===== config.mk =====
export PLATFORM = asap7
export DESIGN_NAME = ddr_readout_ctrl
export DESIGN_NICKNAME = d
export VERILOG_FILES = /design/src/rtl/openadc_readout_pkg.sv /design/src/rtl/readout_out_stage.sv /design/src/rtl/ddr_readout_ctrl.sv
export SDC_FILE = /design/constraint.sdc
export NUM_CORES = 1
export LEC_CHECK = 0
export BUFFER_PORTS_ARGS = -buffer_cell BUFx2_ASAP7_75t_R
export CORE_MARGIN = 1
export CORE_UTILIZATION = 30
export CORNER = WC
export DETAILED_ROUTE_END_ITERATION = 7
export GPL_TIMING_DRIVEN = 0
export PLACE_DENSITY = 0.59
export SYNTH_ARGS = -nofsm -noshare
export SYNTH_HDL_FRONTEND = slang
export SYNTH_SLANG_ARGS = --single-unit
export TNS_END_PERCENT = 100

===== constraint.sdc =====
# times in ps, capacitances in fF
create_clock -name slowclock -period 520 [get_ports slowclock]
set_input_delay 0 -clock slowclock [delete_from_list [all_inputs] [get_ports slowclock]]
set_output_delay 0 -clock slowclock [all_outputs]
set_load 10 [all_outputs]

===== src/rtl/openadc_readout_pkg.sv =====
// rtl/openadc_readout_pkg.sv - shared state encoding, widths and burst default for the DDR readout sequencer
package openadc_readout_pkg;

   localparam int READOUT_ADDR_W         = 30;
   localparam int READOUT_CNT_W          = 24;
   localparam int READOUT_BURST_BYTES    = 64;
   localparam int READOUT_TIMEOUT_CYCLES = 65535;

   typedef enum logic [2:0] {
      ST_IDLE,
      ST_REQ,
      ST_WAIT_DONE,
      ST_DRAIN,
      ST_FINISH
   } readout_state_t;

   // burst_cnt must be able to hold the full burst size, not just size-1
   function automatic int burst_cnt_width(input int burst_bytes);
      return $clog2(burst_bytes + 1);
   endfunction

endpackage


===== src/rtl/readout_out_stage.sv =====
// rtl/readout_out_stage.sv - pending FIFO read flag, output holding register and valid/ready handshake
module readout_out_stage (
   input  logic       slowclock,
   input  logic       reset,
   input  logic       flush,
   input  logic       rd_en,
   input  logic [7:0] fifo_data,
   input  logic       keep,
   input  logic       out_ready,
   output logic       pending,
   output logic [7:0] out_data,
   output logic       out_valid,
   output logic       accept
);

   logic       hold_valid;
   logic [7:0] hold_data;
   logic       fresh;

   // The byte returned by the FIFO is presented in the cycle it arrives so that a
   // read and its acceptance can alternate every other cycle; the holding register
   // takes over only while downstream stalls.
   assign fresh     = pending & keep;
   assign out_valid = hold_valid | fresh;
   assign out_data  = fresh ? fifo_data : hold_data;
   assign accept    = out_valid & out_ready;

   always_ff @(posedge slowclock or posedge reset) begin
      if (reset) begin
         pending    <= 1'b0;
         hold_valid <= 1'b0;
         hold_data  <= '0;
      end else if (flush) begin
         pending    <= 1'b0;
         hold_valid <= 1'b0;
      end else begin
         pending <= rd_en;
         if (fresh) begin
            hold_data  <= fifo_data;
            hold_valid <= !out_ready;
         end else if (hold_valid && out_ready) begin
            hold_valid <= 1'b0;
         end
      end
   end

endmodule


===== src/rtl/ddr_readout_ctrl.sv =====
// rtl/ddr_readout_ctrl.sv - splits a host read command into DDR bursts and streams the bytes out
// Optional WAIT_DONE watchdog with sticky error_o: define READOUT_TIMEOUT_EN.
module ddr_readout_ctrl
   import openadc_readout_pkg::*;
#(
   parameter int ADDR_W         = READOUT_ADDR_W,
   parameter int CNT_W          = READOUT_CNT_W,
   parameter int BURST_BYTES    = READOUT_BURST_BYTES,
   parameter int TIMEOUT_CYCLES = READOUT_TIMEOUT_CYCLES
) (
   input  logic              slowclock,
   input  logic              reset,
   input  logic              start_i,
   input  logic [ADDR_W-1:0] start_addr_i,
   input  logic [CNT_W-1:0]  num_bytes_i,
   input  logic              abort_i,
   output logic              busy_o,
   output logic              done_o,
   output logic              error_o,
   output logic [CNT_W-1:0]  bytes_left_o,
   output logic              ddr_rd_req_o,
   input  logic              ddr_rd_done_i,
   output logic [ADDR_W-1:0] ddr_address_o,
   output logic              fifo_rd_en_o,
   input  logic              fifo_empty_i,
   input  logic [7:0]        fifo_data_i,
   output logic [7:0]        out_data_o,
   output logic              out_valid_o,
   input  logic              out_ready_i
);

   localparam int BC_W = burst_cnt_width(BURST_BYTES);

   readout_state_t    state, state_next;
   logic [ADDR_W-1:0] addr;
   logic [CNT_W-1:0]  bytes_left;
   logic [BC_W-1:0]   burst_cnt;
   logic              drain_armed;
   logic              zero_done;
   logic              load_cmd, zero_cmd, load_burst, addr_inc;
   logic              pending, accept, rd_en, drain_idle;
   logic              timeout_now;

   // drain_armed holds off the first FIFO read for one cycle after the burst lands
   assign rd_en = (state == ST_DRAIN) && drain_armed && !fifo_empty_i && !pending
                  && !out_valid_o && (burst_cnt != '0);
   assign drain_idle = (burst_cnt == '0) && !pending && !out_valid_o;

   always_comb begin
      state_next = state;
      load_cmd   = 1'b0;
      zero_cmd   = 1'b0;
      load_burst = 1'b0;
      addr_inc   = 1'b0;
      case (state)
         ST_IDLE: begin
            if (start_i) begin
               if (num_bytes_i != '0) begin
                  load_cmd   = 1'b1;
                  state_next = ST_REQ;
               end else begin
                  zero_cmd = 1'b1;
               end
            end
         end
         ST_REQ: begin
            if (!ddr_rd_done_i) state_next = ST_WAIT_DONE;
         end
         ST_WAIT_DONE: begin
            if (ddr_rd_done_i) begin
               load_burst = 1'b1;
               state_next = ST_DRAIN;
            end else if (timeout_now) begin
               state_next = ST_IDLE;
            end
         end
         ST_DRAIN: begin
            if (drain_idle) begin
               if (bytes_left == '0) begin
                  state_next = ST_FINISH;
               end else begin
                  addr_inc   = 1'b1;
                  state_next = ST_REQ;
               end
            end
         end
         ST_FINISH: state_next = ST_IDLE;
         default:   state_next = ST_IDLE;
      endcase
      if (abort_i) begin
         state_next = ST_IDLE;
         load_cmd   = 1'b0;
         zero_cmd   = 1'b0;
         load_burst = 1'b0;
         addr_inc   = 1'b0;
      end
   end

   always_ff @(posedge slowclock or posedge reset) begin
      if (reset) begin
         state       <= ST_IDLE;
         addr        <= '0;
         bytes_left  <= '0;
         burst_cnt   <= '0;
         drain_armed <= 1'b0;
         zero_done   <= 1'b0;
      end else begin
         state       <= state_next;
         drain_armed <= (state == ST_DRAIN) && !abort_i;
         zero_done   <= zero_cmd;
         if (load_cmd)
            addr <= start_addr_i;
         else if (addr_inc)
            addr <= addr + ADDR_W'(BURST_BYTES);
         if (load_cmd)
            bytes_left <= num_bytes_i;
         else if (accept)
            bytes_left <= bytes_left - CNT_W'(1);
         if (load_burst)
            burst_cnt <= BC_W'(BURST_BYTES);
         else if (rd_en)
            burst_cnt <= burst_cnt - BC_W'(1);
      end
   end

`ifdef READOUT_TIMEOUT_EN
   localparam int TO_W = $clog2(TIMEOUT_CYCLES + 1);
   logic [TO_W-1:0] to_cnt;
   logic            error_q;

   assign timeout_now = (state == ST_WAIT_DONE) && !ddr_rd_done_i
                        && (to_cnt == TO_W'(TIMEOUT_CYCLES - 1));
   assign error_o = error_q;

   always_ff @(posedge slowclock or posedge reset) begin
      if (reset) begin
         to_cnt  <= '0;
         error_q <= 1'b0;
      end else begin
         to_cnt <= (state == ST_WAIT_DONE) ? to_cnt + TO_W'(1) : '0;
         if (load_cmd)
            error_q <= 1'b0;
         else if (timeout_now && !abort_i)
            error_q <= 1'b1;
      end
   end
`else
   assign timeout_now = 1'b0;
   assign error_o     = 1'b0;
`endif

   readout_out_stage u_out_stage (
      .slowclock (slowclock),
      .reset     (reset),
      .flush     (abort_i),
      .rd_en     (rd_en),
      .fifo_data (fifo_data_i),
      .keep      (bytes_left != '0),
      .out_ready (out_ready_i),
      .pending   (pending),
      .out_data  (out_data_o),
      .out_valid (out_valid_o),
      .accept    (accept)
   );

   assign busy_o        = (state != ST_IDLE);
   assign done_o        = (state == ST_FINISH) || zero_done;
   assign ddr_rd_req_o  = (state == ST_WAIT_DONE);
   assign ddr_address_o = addr;
   assign bytes_left_o  = bytes_left;
   assign fifo_rd_en_o  = rd_en;

endmodule


# Yosys cells after proc, flatten, opt, wreduce, memory -nomap -nowiden
# Index checks and enable logic that the tools add are counted.
dict set report op_classes {
  add_sub_neg 3
  eq_ne 9
  muxes 34
  n_bitwise 3
  reduce_logical 27
}
# cell n
set ops {}
lappend ops {{30-bit 2-to-1 mux} 2}
lappend ops {{24-bit 2-to-1 mux} 2}
lappend ops {{24-bit nonzero test} 2}
lappend ops {{30-bit by 7-bit adder with 30-bit output (second input constant)} 1}
lappend ops {{24-bit zero test} 1}
lappend ops {{24-bit by 1-bit subtractor with 24-bit output (second input constant)} 1}
lappend ops {{3-bit 2-to-1 mux} 7}
lappend ops {{1-bit 2-to-1 mux} 19}
lappend ops {{7-bit 2-to-1 mux} 2}
lappend ops {{3-bit != test (second input constant)} 4}
lappend ops {{3-bit one-hot mux with 4 select lines} 1}
lappend ops {{1-bit logical AND} 9}
lappend ops {{8-bit 2-to-1 mux} 1}
lappend ops {{7-bit zero test} 1}
lappend ops {{7-bit nonzero test} 1}
lappend ops {{7-bit by 1-bit subtractor with 7-bit output (second input constant)} 1}
lappend ops {{3-bit by 2-bit equality test with 1-bit output (second input constant)} 2}
lappend ops {{2-bit nonzero test} 3}
lappend ops {{3-bit nonzero test} 2}
lappend ops {{1-bit zero test} 5}
lappend ops {{5-bit AND reduction} 1}
lappend ops {{3-bit by 1-bit equality test with 1-bit output (second input constant)} 1}
lappend ops {{3-bit equality test (second input constant)} 1}
lappend ops {{3-bit zero test} 1}
lappend ops {{other kinds (4)} 5}
dict set report totals {
  ff_bits 76
  inputBits 69
  output_inout_bits 68
}

# Depth between registers and ports, before layout
# Gate-level depths: netlist (run 1).
dict set report logic_depth {
  ltp_word 10
  depth_mapped 9
  ltp_nobuf 6
}

# Hierarchy
# From an unflattened synthesis (run 1), not the netlist that was laid out.
dict set report unflattened {
  hier_cells 511
  area_unflattened_um2 68.730
}
# mod n_inst cells_per_inst area_each_um2
set by_module_without_submodules {}
lappend by_module_without_submodules {ddr_readout_ctrl 1 444 59.807}
lappend by_module_without_submodules {readout_out_stage 1 67 8.923}

# Least setup slack after synthesis (run 1)
# No wires, ideal clock.
dict set report synth_timing {
  path_kind {register to register}
  from {register addr[6], in the netlist ddr_address_o[6]}
  to {register addr[27], in the netlist ddr_address_o[27]}
  t_arrival_ps 459.0
  required_ps 486.0
  setup_slack_ps 27.0
  stages_incl_launch_ff 7
  path_buffers 0
  period_less_slack_ps 493.0
  path_cell_list {DFFASRHQNx1 -> OR3x1 -> OR4x1 -> OR3x1 -> OR5x1 -> XNOR2x1 -> AO21x2}
}
dict set report synth_between {
  elab_chain_len 3
}
# element line
set synth_rtl {}
lappend synth_rtl {{start, declared} ddr_readout_ctrl.sv:35} ;# logic [ADDR_W-1:0] addr;
lappend synth_rtl {{start signal, assigned} ddr_readout_ctrl.sv:112} ;# addr <= start_addr_i;
lappend synth_rtl {{start signal, assigned} ddr_readout_ctrl.sv:114} ;# addr <= addr + ADDR_W'(BURST_BYTES);
lappend synth_rtl {{30-bit by 7-bit adder with 30-bit output} ddr_readout_ctrl.sv:114}
lappend synth_rtl {{30-bit 2-to-1 mux} ddr_readout_ctrl.sv:113} ;# else if (addr_inc)
lappend synth_rtl {{30-bit 2-to-1 mux} ddr_readout_ctrl.sv:111} ;# if (load_cmd)
# No other way between the ends. The select of a mux whose other input is x is not followed.
# A chain may end at the register's enable or synchronous reset.

# Final worst setup path (run 1)
dict set report layout_timing {
  from {register addr[13], in the netlist ddr_address_o[13]}
  to {register addr[27], in the netlist ddr_address_o[27]}
}
# Same word-level chain as after synthesis.

==> results of run 1 <==
==> worst paths after layout <==
| kind | start | end | slack, ps |
|---|---|---|---|
| setup / recovery | ddr_address_o[13] | ddr_address_o[27] | 8 |
| hold / removal | start_addr_i[24] | ddr_address_o[24] | 7 |
| setup reg to reg | ddr_address_o[13] | ddr_address_o[27] | 8 |
| hold reg to reg | burst_cnt[6] | burst_cnt[6] | 83 |
| max in group asynchronous | reset | ddr_address_o[2] | 422 |
| min in group asynchronous | reset | burst_cnt[3] | 15 |
==> state kept, by name, indices dropped and copies added, names as in the netlist <==
name                    flops
burst_cnt                   7
bytes_left_o               24
u_out_stage.hold_valid      1
u_out_stage.pending         1
u_out_stage.hold_data       8
ddr_address_o              30
zero_done                   1
drain_armed                 1
state                       3
==> what timing repair did <==
action / 4_1_cts / 5_1_grt
gates resized for setup: 20 / 10
pin swaps: 2 / 7
setup buffers: 19 / 15
endpoints found under the setup margin: 33 / 30
endpoints found under the hold margin: 106 / 3
hold buffers: 156 / 3
==> synth_stat cells (all sizes together), types with 6 or more instances <==
cell type / instances / area [µm²]
OR2: 8 / 0.700
AND4: 12 / 1.22
OAI21: 6 / 0.700
XNOR2: 40 / 6.50
AND2: 58 / 5.07
AND3: 24 / 2.10
OR5: 10 / 1.18
NAND2: 25 / 2.19
AO21: 50 / 4.40
OR3: 11 / 0.962
OA21: 37 / 3.78
NOR2: 13 / 1.14
BUF: 32 / 2.49
OR4: 26 / 2.65
DFFASRHQN: 76 / 28.8
INV: 68 / 2.97
OA211: 16 / 1.87
==> where the power goes <==
part | total [mW] | leakage (nW) | switching (mW) | internal (mW)
registers | 0.266 | 178 | 0.0497 | 0.216
clock network | 0.102 | 35.4 | 0.0485 | 0.0533
logic | 0.625 | 958 | 0.377 | 0.247
total | 0.993 | 1170 | 0.475 | 0.516
==> tightest hold or removal path, delay by kind of cell <==
kind / cells / cell delay (ps)
buffers and inverters: 3 / 80
AO/OA/AOI/OAI: 1 / 45
==> routing by layer <==
| layer | track usage | routed length, µm | vias to the layer above |
|---|---|---|---|
| M1 | - | - | 2539 |
| M2 | 0.173 | 767 | 3578 |
| M3 | 0.168 | 988 | 346 |
| M4 | 0.0222 | 156 | 100 |
| M5 | 0.0295 | 94 | 0 |
| M6 | 0 | 0 | 0 |
| M7 | 0 | 0 | - |
==> through the flow <==
stage	cells	setup TNS (ps)
finish	1064	0
global route	1064	0
CTS	1046	0
detailed placement	855	-145
global placement	853	-158
floorplan	606	0
==> kinds of logic (layout without fill, tap and decap cells) <==
| group | after synthesis | count (layout) |
|---|---|---|
| AOI/OAI and AO/OA | 120 | 120 |
| xor gates and xnor gates | 40 | 40 |
| buffers and inverters | 100 | 446 |
| DFF | 76 | 76 |
| other | 2 | 77 |
| and+or+nand+nor | 193 | 193 |
==> final cells by class <==
| class | count | area, µm² |
|---|---|---|
| Buffer | 32 | 2.80 |
| Clock buffer | 14 | 1.85 |
| Clock inverter | 2 | 0.146 |
| Fill cell | 1261 | 127 |
| Inverter | 68 | 3.02 |
| Multi-Input combinational cell | 353 | 37.7 |
| Sequential cell | 76 | 28.8 |
| Tap cell | 112 | 3.27 |
| Tie cell | 77 | 3.37 |
| Timing Repair Buffer | 330 | 24.9 |
==> metrics.yaml, run 1 <==
run_status:
  outcome: "finished clean"
pwr:
  leakagePower_nw: 1170
  ir_worst_vdd_v: 0.00263
  pwr_density_cell_nw_per_um2: 9380
  total_power_mw: 0.993
floorplanning:
  core_area_um2: 233
  io_pins: 137
  initial_core_util: 0.307
  die_x_um: 17.4
  die-area_um2: 303
  die_h_um: 17.4
  row_count: 56
placement:
  pre_cts_ws_ps: -16.8
  dp_hpwl_um: 1410
  dpl_cell_area_um2: 88.4
  gp_congestion: 0.551
  numPortBuffers: 135
finish:
  layout_common_cells: "BUFx2 (337), DFFASRHQNx1 (76), TIEHIx1 (76)"
  area_growth_syn_to_layout_pct: 48.4
  nets: 1016
  layout-drive-gt1-share: 0.571
  finalInstanceArea_um2: 106
  layout_commonest_cell: "BUFx2"
  diodes: 0
  final_core_util: 0.455
hold_path:
  min_path_type: "in -> reg"
  min_delay_path_depth: 4
drt:
  vias: 6563
  drt_iter0_markers: 118
  first_pass_iters: 3
  remaining_drc_errors: 0
  wire_per_inst_um: 1.89
  vias_per_cell: 6.17
  wl_um: 2010
  antenna_left: 0
timing:
  rsz0062_at_grt: "no"
  hold_ws_ps: 6.67
  worstMarginPinSlew_ps: 102
  finalHoldViolations: 0
  fmax_ghz: 1.95
  setup_viol: 0
  relSlewSlack: 0.682
  final.period_utilization: 0.985
  slew_violations: 0
  clock_skew_ps: 7.48
  fin_crit_ps: 512
  setup_ws_ps: 7.80
grt:
  grt_pass1_vias: 6350
  grt_start_max_net_pins: 38
  track_usage: 0.0808
  grt_pass1_wl_um: 3110
  grt-ovfl-total: 0
clock_network:
  clk_path_buf_depth: 2
  clock_latency_ps: 95
  path_clk_slew_ps: 36
  h-tree-depth: 3
  cts_inserted_buffers: 9
  clock-sinks: 76
  cts_tree: "built"
  cts_root_buf: "BUFx4"
setup_path:
  path_max_fanout: 7
  path_cells: "OR4x1 -> OR4x2 -> OR3x1 -> OR5x1 -> XNOR2x1 -> AO21x2"
  required_ps: 584
  crit_type: "reg -> reg"
  start_kind: "flop"
  critPathTopFamily: "simple AND/OR/NAND/NOR gates"
  r2r_cells: 6
  end_kind: "flop"
  crit_slowest_cell: "DFFASRHQNx1"
  critPathMaxStageDelay_ps: 119
  cp.arrival_ps: 576
  worst-path-buf-inv: 0
  path_depth: 6
synthesis:
  yosys_warnings: 1
  synth_seq_area_share: 0.404
  syn_avg_cell_area_um2: 0.134
  synthesis.area_um2: 71.3
  synthCells: 531
  ys_types: 32
  synth-simple-area-share: 0.254
  synthFlopType: "DFFASRHQNx1"
  synth_xor_area_frac: 0.0912
  synth_comb_area_leader: "simple AND/OR/NAND/NOR gates"
  synth_compound_area_frac: 0.174
  async_reset_ff_frac: 1.00
  synthAdderAreaFrac: 0
  ys_ff_latch: 76
flow_run:
  maxCapViolCount: 0
Power figures use the tool's default switching activity.
==> run 2, diff against run 1 <==
PLACE_DENSITY = 0.6   (was 0.59)
SYNTH_HIERARCHICAL = 1   (was default)
SYNTH_MINIMUM_KEEP_SIZE = 0   (was default)
TNS_END_PERCENT = 1   (was 100)
==> metrics.yaml, run 2 <==
timing:
  rsz0062_at_grt: "yes"  # was no
  finalHoldViolations: 0  # unchanged
  final.period_utilization: 1.23  # was 0.985
  clock_skew_ps: 7.22  # was 7.48 ps
  worstMarginPinSlew_ps: 157  # was 102 ps
  setup_ws_ps: -121  # was 7.80 ps
  setup_viol: 58  # was 0
  fmax_ghz: 1.56  # was 1.95 GHz
  fin_crit_ps: 641  # was 512 ps
  tns_ps: -3808  # was 0 ps
  slew_violations: 0  # unchanged
  hold_ws_ps: 4.49  # was 6.67 ps
  relSlewSlack: 0.508  # was 0.682
finish:
  layout_commonest_cell: "BUFx2"  # unchanged
  final_cells: 1042  # was 1064
  nets: 998  # was 1016
  layout_common_cells: "BUFx2 (342), INVx1 (76), DFFASRHQNx1 (76), TIEHIx1 (76), AND3x1 (67)"  # was BUFx2 (337), DFFASRHQNx1 (76), TIEHIx1 (76)
  largest_reg_flops: 30  # unchanged
  final_core_util: 0.460  # was 0.455
  layout-drive-gt1-share: 0.506  # was 0.571
  diodes: 0  # unchanged
  area_growth_syn_to_layout_pct: 49.6  # was 48.4%
  finalInstanceArea_um2: 103  # was 106 µm²
clock_network:
  cts_tree: "built"  # unchanged
  cts_inserted_buffers: 9  # unchanged
  path_clk_slew_ps: 37  # was 36 ps
  clk_path_buf_depth: 2  # unchanged
  clock-sinks: 76  # unchanged
  h-tree-depth: 3  # unchanged
  cts_root_buf: "BUFx4"  # unchanged
  clock_latency_ps: 94  # was 95 ps
drt:
  wl_um: 1970  # was 2010 µm
  wire_per_inst_um: 1.89  # about the same
  remaining_drc_errors: 0  # unchanged
  first_pass_iters: 3  # unchanged
  vias_per_cell: 6.29  # was 6.17
  antenna_left: 0  # unchanged
  vias: 6554  # was 6563
  drt_iter0_markers: 144  # was 118
pwr:
  leakagePower_nw: 1160  # was 1170 nW
  p_clk_frac: 0.098  # was 0.103
  power.net_switching_mw: 0.427  # was 0.475 mW
  pwr_density_cell_nw_per_um2: 8580  # was 9380 nW/µm²
  pwr-share-seq: 0.279  # was 0.268
  swShare: 0.484  # was 0.479
  ir_worst_vdd_v: 0.00230  # was 0.00263 V
  power_frac_comb: 0.624  # was 0.629
  intPower_mw: 0.454  # was 0.516 mW
synthesis:
  synth.most_common_cell: "INVx1"  # was DFFASRHQNx1
  synthCells: 511  # was 531
  synthFlopType: "DFFASRHQNx1"  # unchanged
  synthesis.area_um2: 68.7  # was 71.3 µm²
  synth_seq_area_share: 0.419  # was 0.404
  syn_avg_cell_area_um2: 0.135  # was 0.134 µm²
  synth_area_leader_cell: "DFFASRHQNx1"  # unchanged
  ys_types: 35  # was 32
  ys_ff_latch: 76  # unchanged
  yosys_warnings: 33  # was 1
  synth_top_area_frac: 0.419  # was 0.404
  synthTopCellsByArea: "DFFASRHQNx1 (42%), AND3x1 (9.0%), XNOR2x2 (8.9%)"  # was DFFASRHQNx1 (40%), XNOR2x2 (7.6%), AND2x2 (7.1%)
  synth_common_cells: "INVx1 (78), DFFASRHQNx1 (76), AND3x1 (71)"  # was DFFASRHQNx1 (76), INVx1 (68), AND2x2 (58)
  async_reset_ff_frac: 1.00  # unchanged
floorplanning:
  initial_core_util: 0.307  # about the same
  die-area_um2: 294  # was 303 µm²
  core_area_um2: 224  # was 233 µm²
  die_h_um: 17.1  # was 17.4 µm
  row_count: 55  # was 56
  io_pins: 137  # unchanged
  die_x_um: 17.1  # was 17.4 µm
grt:
  track_usage: 0.0802  # was 0.0808
  grt_start_max_net_pins: 26  # was 38
  grt_pass1_vias: 6222  # was 6350
  grt_pass1_wl_um: 3050  # was 3110 µm
  grt-ovfl-total: 0  # unchanged
hold_path:
  min-delay-start: "start_addr_i[16]"  # was start_addr_i[24]
  min_path_type: "in -> reg"  # unchanged
placement:
  dp_hpwl_um: 1410  # about the same
  numPortBuffers: 135  # unchanged
  post-place-cells: 832  # was 855
  dpl_cell_area_um2: 86.0  # was 88.4 µm²
  gp_congestion: 0.539  # was 0.551
setup_path:
  end_kind: "flop"  # unchanged
  required_ps: 585  # was 584 ps
  worstSetupStartpoint: "bytes_left_o[17]"  # was ddr_address_o[13]
  start_kind: "flop"  # unchanged
  r2r-start: "bytes_left_o[17]"  # was ddr_address_o[13]
  crit_type: "reg -> reg"  # unchanged
  cp.arrival_ps: 707  # was 576 ps
  path_max_fanout: 6  # was 7
run_status:
  outcome: "finished with violations"  # was finished clean
  violations: "negative setup slack"
flow_run:
  maxCapViolCount: 0  # unchanged
run 2: what timing repair did:
item / in CTS / in global routing
endpoints found under the setup margin: 69 / 67
pin swaps: 27 / 12
hold buffers: 148 / 15
gates resized for setup: 46 / 0
setup buffers: 28 / 7
endpoints found under the hold margin: 118 / 15
run 2: metrics by stage:
step                setup WS [ps]  power [mW]
floorplan                    -286       0.655
global placement             -250       0.750
detailed placement           -250       0.753
CTS                          -148       0.881
global route                 -137       0.910
finish                       -121       0.882
run 2: critical path, cell delays in order, from the launching register on:
cell and delay [ps]:
DFFASRHQNx1 94, AND4x1 58, AND4x1 53, AND3x4 48, INVx6 14, NAND2x2 24, NAND2x2 20, OR4x1 58
OR4x1 62, AOI21x1 48, AND4x1 64, XNOR2x2 37, AND2x2 29
run 2: layout make-up:
cell class	instances	area, µm²
well taps	110	3.21
multi-input cells	324	34.4
repair buffers	335	25.5
flip-flops and latches	76	28.8
inverters	80	3.67
plain buffers	26	2.38
clock inverters	1	0.0729
fillers	1211	121
clock buffers	13	1.47
tie cells	77	3.37
run 2: logic make-up after synthesis:
| group | synth area share |
|---|---|
| DFF | 0.419 |
| buffers and inverters | 0.0868 |
| and+or+nand+nor | 0.250 |
| other | 0.00191 |
| AOI/OAI and AO/OA | 0.138 |
| xor gates and xnor gates | 0.104 |
run 2: final timing paths:
| kind | depth (start not counted) | endpoint | slack [ps] |
|---|---|---|---|
| setup / recovery | 12 | burst_cnt[5] | -121 |
| hold reg to reg | 2 | ddr_address_o[5] | 103 |
| setup reg to reg | 12 | burst_cnt[5] | -121 |
| min in group asynchronous | 5 | u_out_stage/hold_valid | 21 |
| max in group asynchronous | 6 | ddr_address_o[8] | 414 |
| hold / removal | 5 | ddr_address_o[16] | 4 |
run 2: layer usage:
| metal | share of wire | track usage | routed length (µm) |
|---|---|---|---|
| M7 | 0 | 0 | 0 |
| M3 | 0.48 | 0.162 | 955 |
| M6 | 0 | 0 | 0 |
| M5 | 0.038 | 0.0265 | 74 |
| M4 | 0.10 | 0.0275 | 206 |
| M2 | 0.37 | 0.176 | 734 |
run 2: power by group through the flow:
stage	Combinational, mW	Clock (mW)	Sequential, mW
global placement	0.488	0	0.262
global route	0.569	0.0915	0.249
CTS	0.547	0.0878	0.245
floorplan	0.401	0	0.254
detailed placement	0.490	0	0.263
finish	0.550	0.0861	0.246
==> run 3, diff against run 2 <==
BUFFER_PORTS_ARGS = -buffer_cell BUFx4_ASAP7_75t_R   (was -buffer_cell BUFx2_ASAP7_75t_R)
MAX_ROUTING_LAYER = M5   (was default)
==> metrics.yaml, run 3 (synthesis gave the netlist of run 2 again) <==
floorplanning:
  die_x_um: 17.1  # unchanged
  row_count: 55  # unchanged
  die_h_um: 17.1  # unchanged
  initial_core_util: 0.307  # unchanged
  die-area_um2: 294  # unchanged
  core_area_um2: 224  # unchanged
  io_pins: 137  # unchanged
setup_path:
  crit_slowest_cell: "DFFASRHQNx1"  # unchanged
  required_ps: 585  # about the same
  worst-path-buf-inv: 1  # unchanged
  end_kind: "flop"  # unchanged
  path_max_fanout: 6  # unchanged
  critPathTopFamily: "simple AND/OR/NAND/NOR gates"  # unchanged
  cp.arrival_ps: 711  # was 707 ps
  path_cells: "AND5x1 -> AND2x4 -> AND3x4 -> INVx6 -> NAND2x2 -> NAND2x2 -> OR4x1 -> OR4x1 -> AOI21x1 -> AND4x1 -> XNOR2x2 -> AND2x2"  # was AND4x1 -> AND4x1 -> AND3x4 -> INVx6 -> NAND2x2 -> NAND2x2 -> OR4x1 -> OR4x1 -> AOI21x1 -> AND4x1 -> XNOR2x2 -> AND2x2
  crit_type: "reg -> reg"  # unchanged
  critPathMaxStageDelay_ps: 108  # was 94 ps
  start_kind: "flop"  # unchanged
timing:
  relSlewSlack: 0.580  # was 0.508
  setup_ws_ps: -127  # was -121 ps
  rsz0062_at_grt: "yes"  # unchanged
  hold_ws_ps: 4.22  # was 4.49 ps
  worstMarginPinSlew_ps: 134  # was 157 ps
  setup_viol: 61  # was 58
  fin_crit_ps: 647  # was 641 ps
  fmax_ghz: 1.55  # was 1.56 GHz
  final.period_utilization: 1.24  # was 1.23
  clock_skew_ps: 6.78  # was 7.22 ps
  slew_violations: 0  # unchanged
  finalHoldViolations: 0  # unchanged
pwr:
  pwr_density_cell_nw_per_um2: 8820  # was 8580 nW/µm²
  ir_worst_vdd_v: 0.00250  # was 0.00230 V
  total_power_mw: 0.919  # was 0.882 mW
  leakagePower_nw: 1210  # was 1160 nW
run_status:
  outcome: "finished with violations"  # unchanged
  violations: "negative setup slack"  # unchanged
placement:
  pre_cts_ws_ps: -250  # about the same
  dp_hpwl_um: 1410  # about the same
  dpl_cell_area_um2: 90.0  # was 86.0 µm²
  gp_congestion: 0.587  # was 0.539
  numPortBuffers: 135  # unchanged
grt:
  grt-ovfl-total: 0  # unchanged
  grt_start_max_net_pins: 30  # was 26
  track_usage: 0.104  # was 0.0802
  grt_pass1_vias: 5903  # was 6222
  grt_pass1_wl_um: 3030  # was 3050 µm
clock_network:
  clock_latency_ps: 94  # about the same
  clock-sinks: 76  # unchanged
  path_clk_slew_ps: 37  # about the same
  clk_path_buf_depth: 2  # unchanged
  cts_tree: "built"  # unchanged
  cts_root_buf: "BUFx4"  # unchanged
  cts_inserted_buffers: 9  # unchanged
  h-tree-depth: 3  # unchanged
finish:
  n_fill_cell: 1214  # was 1211
  layout_common_cells: "BUFx2 (183), BUFx4 (141), INVx1 (76), DFFASRHQNx1 (76), TIEHIx1 (76)"  # was BUFx2 (342), INVx1 (76), DFFASRHQNx1 (76), TIEHIx1 (76), AND3x1 (67)
  largest_reg_flops: 30  # unchanged
  area_growth_syn_to_layout_pct: 51.6  # was 49.6%
  nets: 964  # was 998
  layout-drive-gt1-share: 0.489  # was 0.506
  diodes: 0  # unchanged
  layout_commonest_cell: "BUFx2"  # unchanged
  finalInstanceArea_um2: 104  # was 103 µm²
  multi_input_area_um2: 34.4  # unchanged
  seq_area_um2: 28.8  # unchanged
drt:
  wl_um: 1920  # was 1970 µm
  first_pass_iters: 4  # was 3
  wire_per_inst_um: 1.90  # was 1.89 µm
  vias_per_cell: 6.20  # was 6.29
  antenna_left: 0  # unchanged
  drt_iter0_markers: 77  # was 144
  remaining_drc_errors: 0  # unchanged
  vias: 6266  # was 6554
flow_run:
  maxCapViolCount: 0  # unchanged
hold_path:
  min_path_type: "in -> reg"  # unchanged
==> run 3: changes by cell type in the layout (fill, tap and decap cells not counted), sizes merged <==
cell	before	now
BUF	374	341
INV	81	82
==> run 3: routing by layer <==
metal	GRT usage	up-vias	wire length, µm	share of wire
M1	-	2422	-	-
M2	0.180	3409	752	0.39
M3	0.159	355	940	0.49
M4	0.0298	80	164	0.085
M5	0.0209	0	65	0.034
M6	-	0	0	0
M7	-	-	0	0
==> run 3: final timing paths <==
| path | startpoint | to | slack [ps] | depth (start not counted) |
|---|---|---|---|---|
| hold reg to reg | ddr_address_o[0] | ddr_address_o[0] | 103 | 2 |
| max in group asynchronous | reset | ddr_address_o[5] | 434 | 6 |
| setup reg to reg | bytes_left_o[7] | burst_cnt[5] | -127 | 12 |
| min in group asynchronous | reset | state[0] | 5 | 5 |
| hold / removal | abort_i | burst_cnt[6] | 4 | 4 |
| setup / recovery | bytes_left_o[7] | burst_cnt[5] | -127 | 12 |
==> run 3: area by class of cell <==
cell class                      count  area share
Clock buffer                       14      0.0171
Sequential cell                    76       0.276
Tap cell                          110      0.0308
Timing Repair Buffer              301       0.254
Inverter                           80      0.0353
Multi-Input combinational cell    324       0.330
Tie cell                           77      0.0323
Buffer                             26      0.0227
Clock inverter                      2     0.00140
==> run 3: timing repair <==
| item | 4_1_cts | 5_1_grt |
|---|---|---|
| pin swaps | 29 | 9 |
| hold buffers | 132 | 0 |
| endpoints found under the setup margin | 69 | 68 |
| setup buffers | 23 | 9 |
| hold endpoints to repair | 113 | 0 |
| gates resized for setup | 22 | 2 |
==> run 3: worst register-to-register path, stage by stage, from the launching register on <==
cell and delay [ps]:
DFFASRHQNx1 108, AND5x1 72, AND2x4 36, AND3x4 44, INVx6 17, NAND2x2 26
NAND2x2 21, OR4x1 58, OR4x1 62, AOI21x1 46, AND4x1 64, XNOR2x2 37
AND2x2 28
==> run 3: metrics by stage <==
| step | instances | utilization | TNS (ps) |
|---|---|---|---|
| after detailed placement | 832 | 0.402 | -10487 |
| after floorplan | 585 | - | -8501 |
| after global routing | 1010 | 0.466 | -5221 |
| final | 1010 | 0.466 | -4061 |
| after global placement | 830 | 0.399 | -10418 |
| after CTS | 1002 | 0.463 | -5298 |
==> run 3: power by group <==
group          switching [mW]  internal (mW)
clock                  0.0473         0.0509
sequential             0.0413          0.205
combinational           0.336          0.237
total                   0.425          0.493
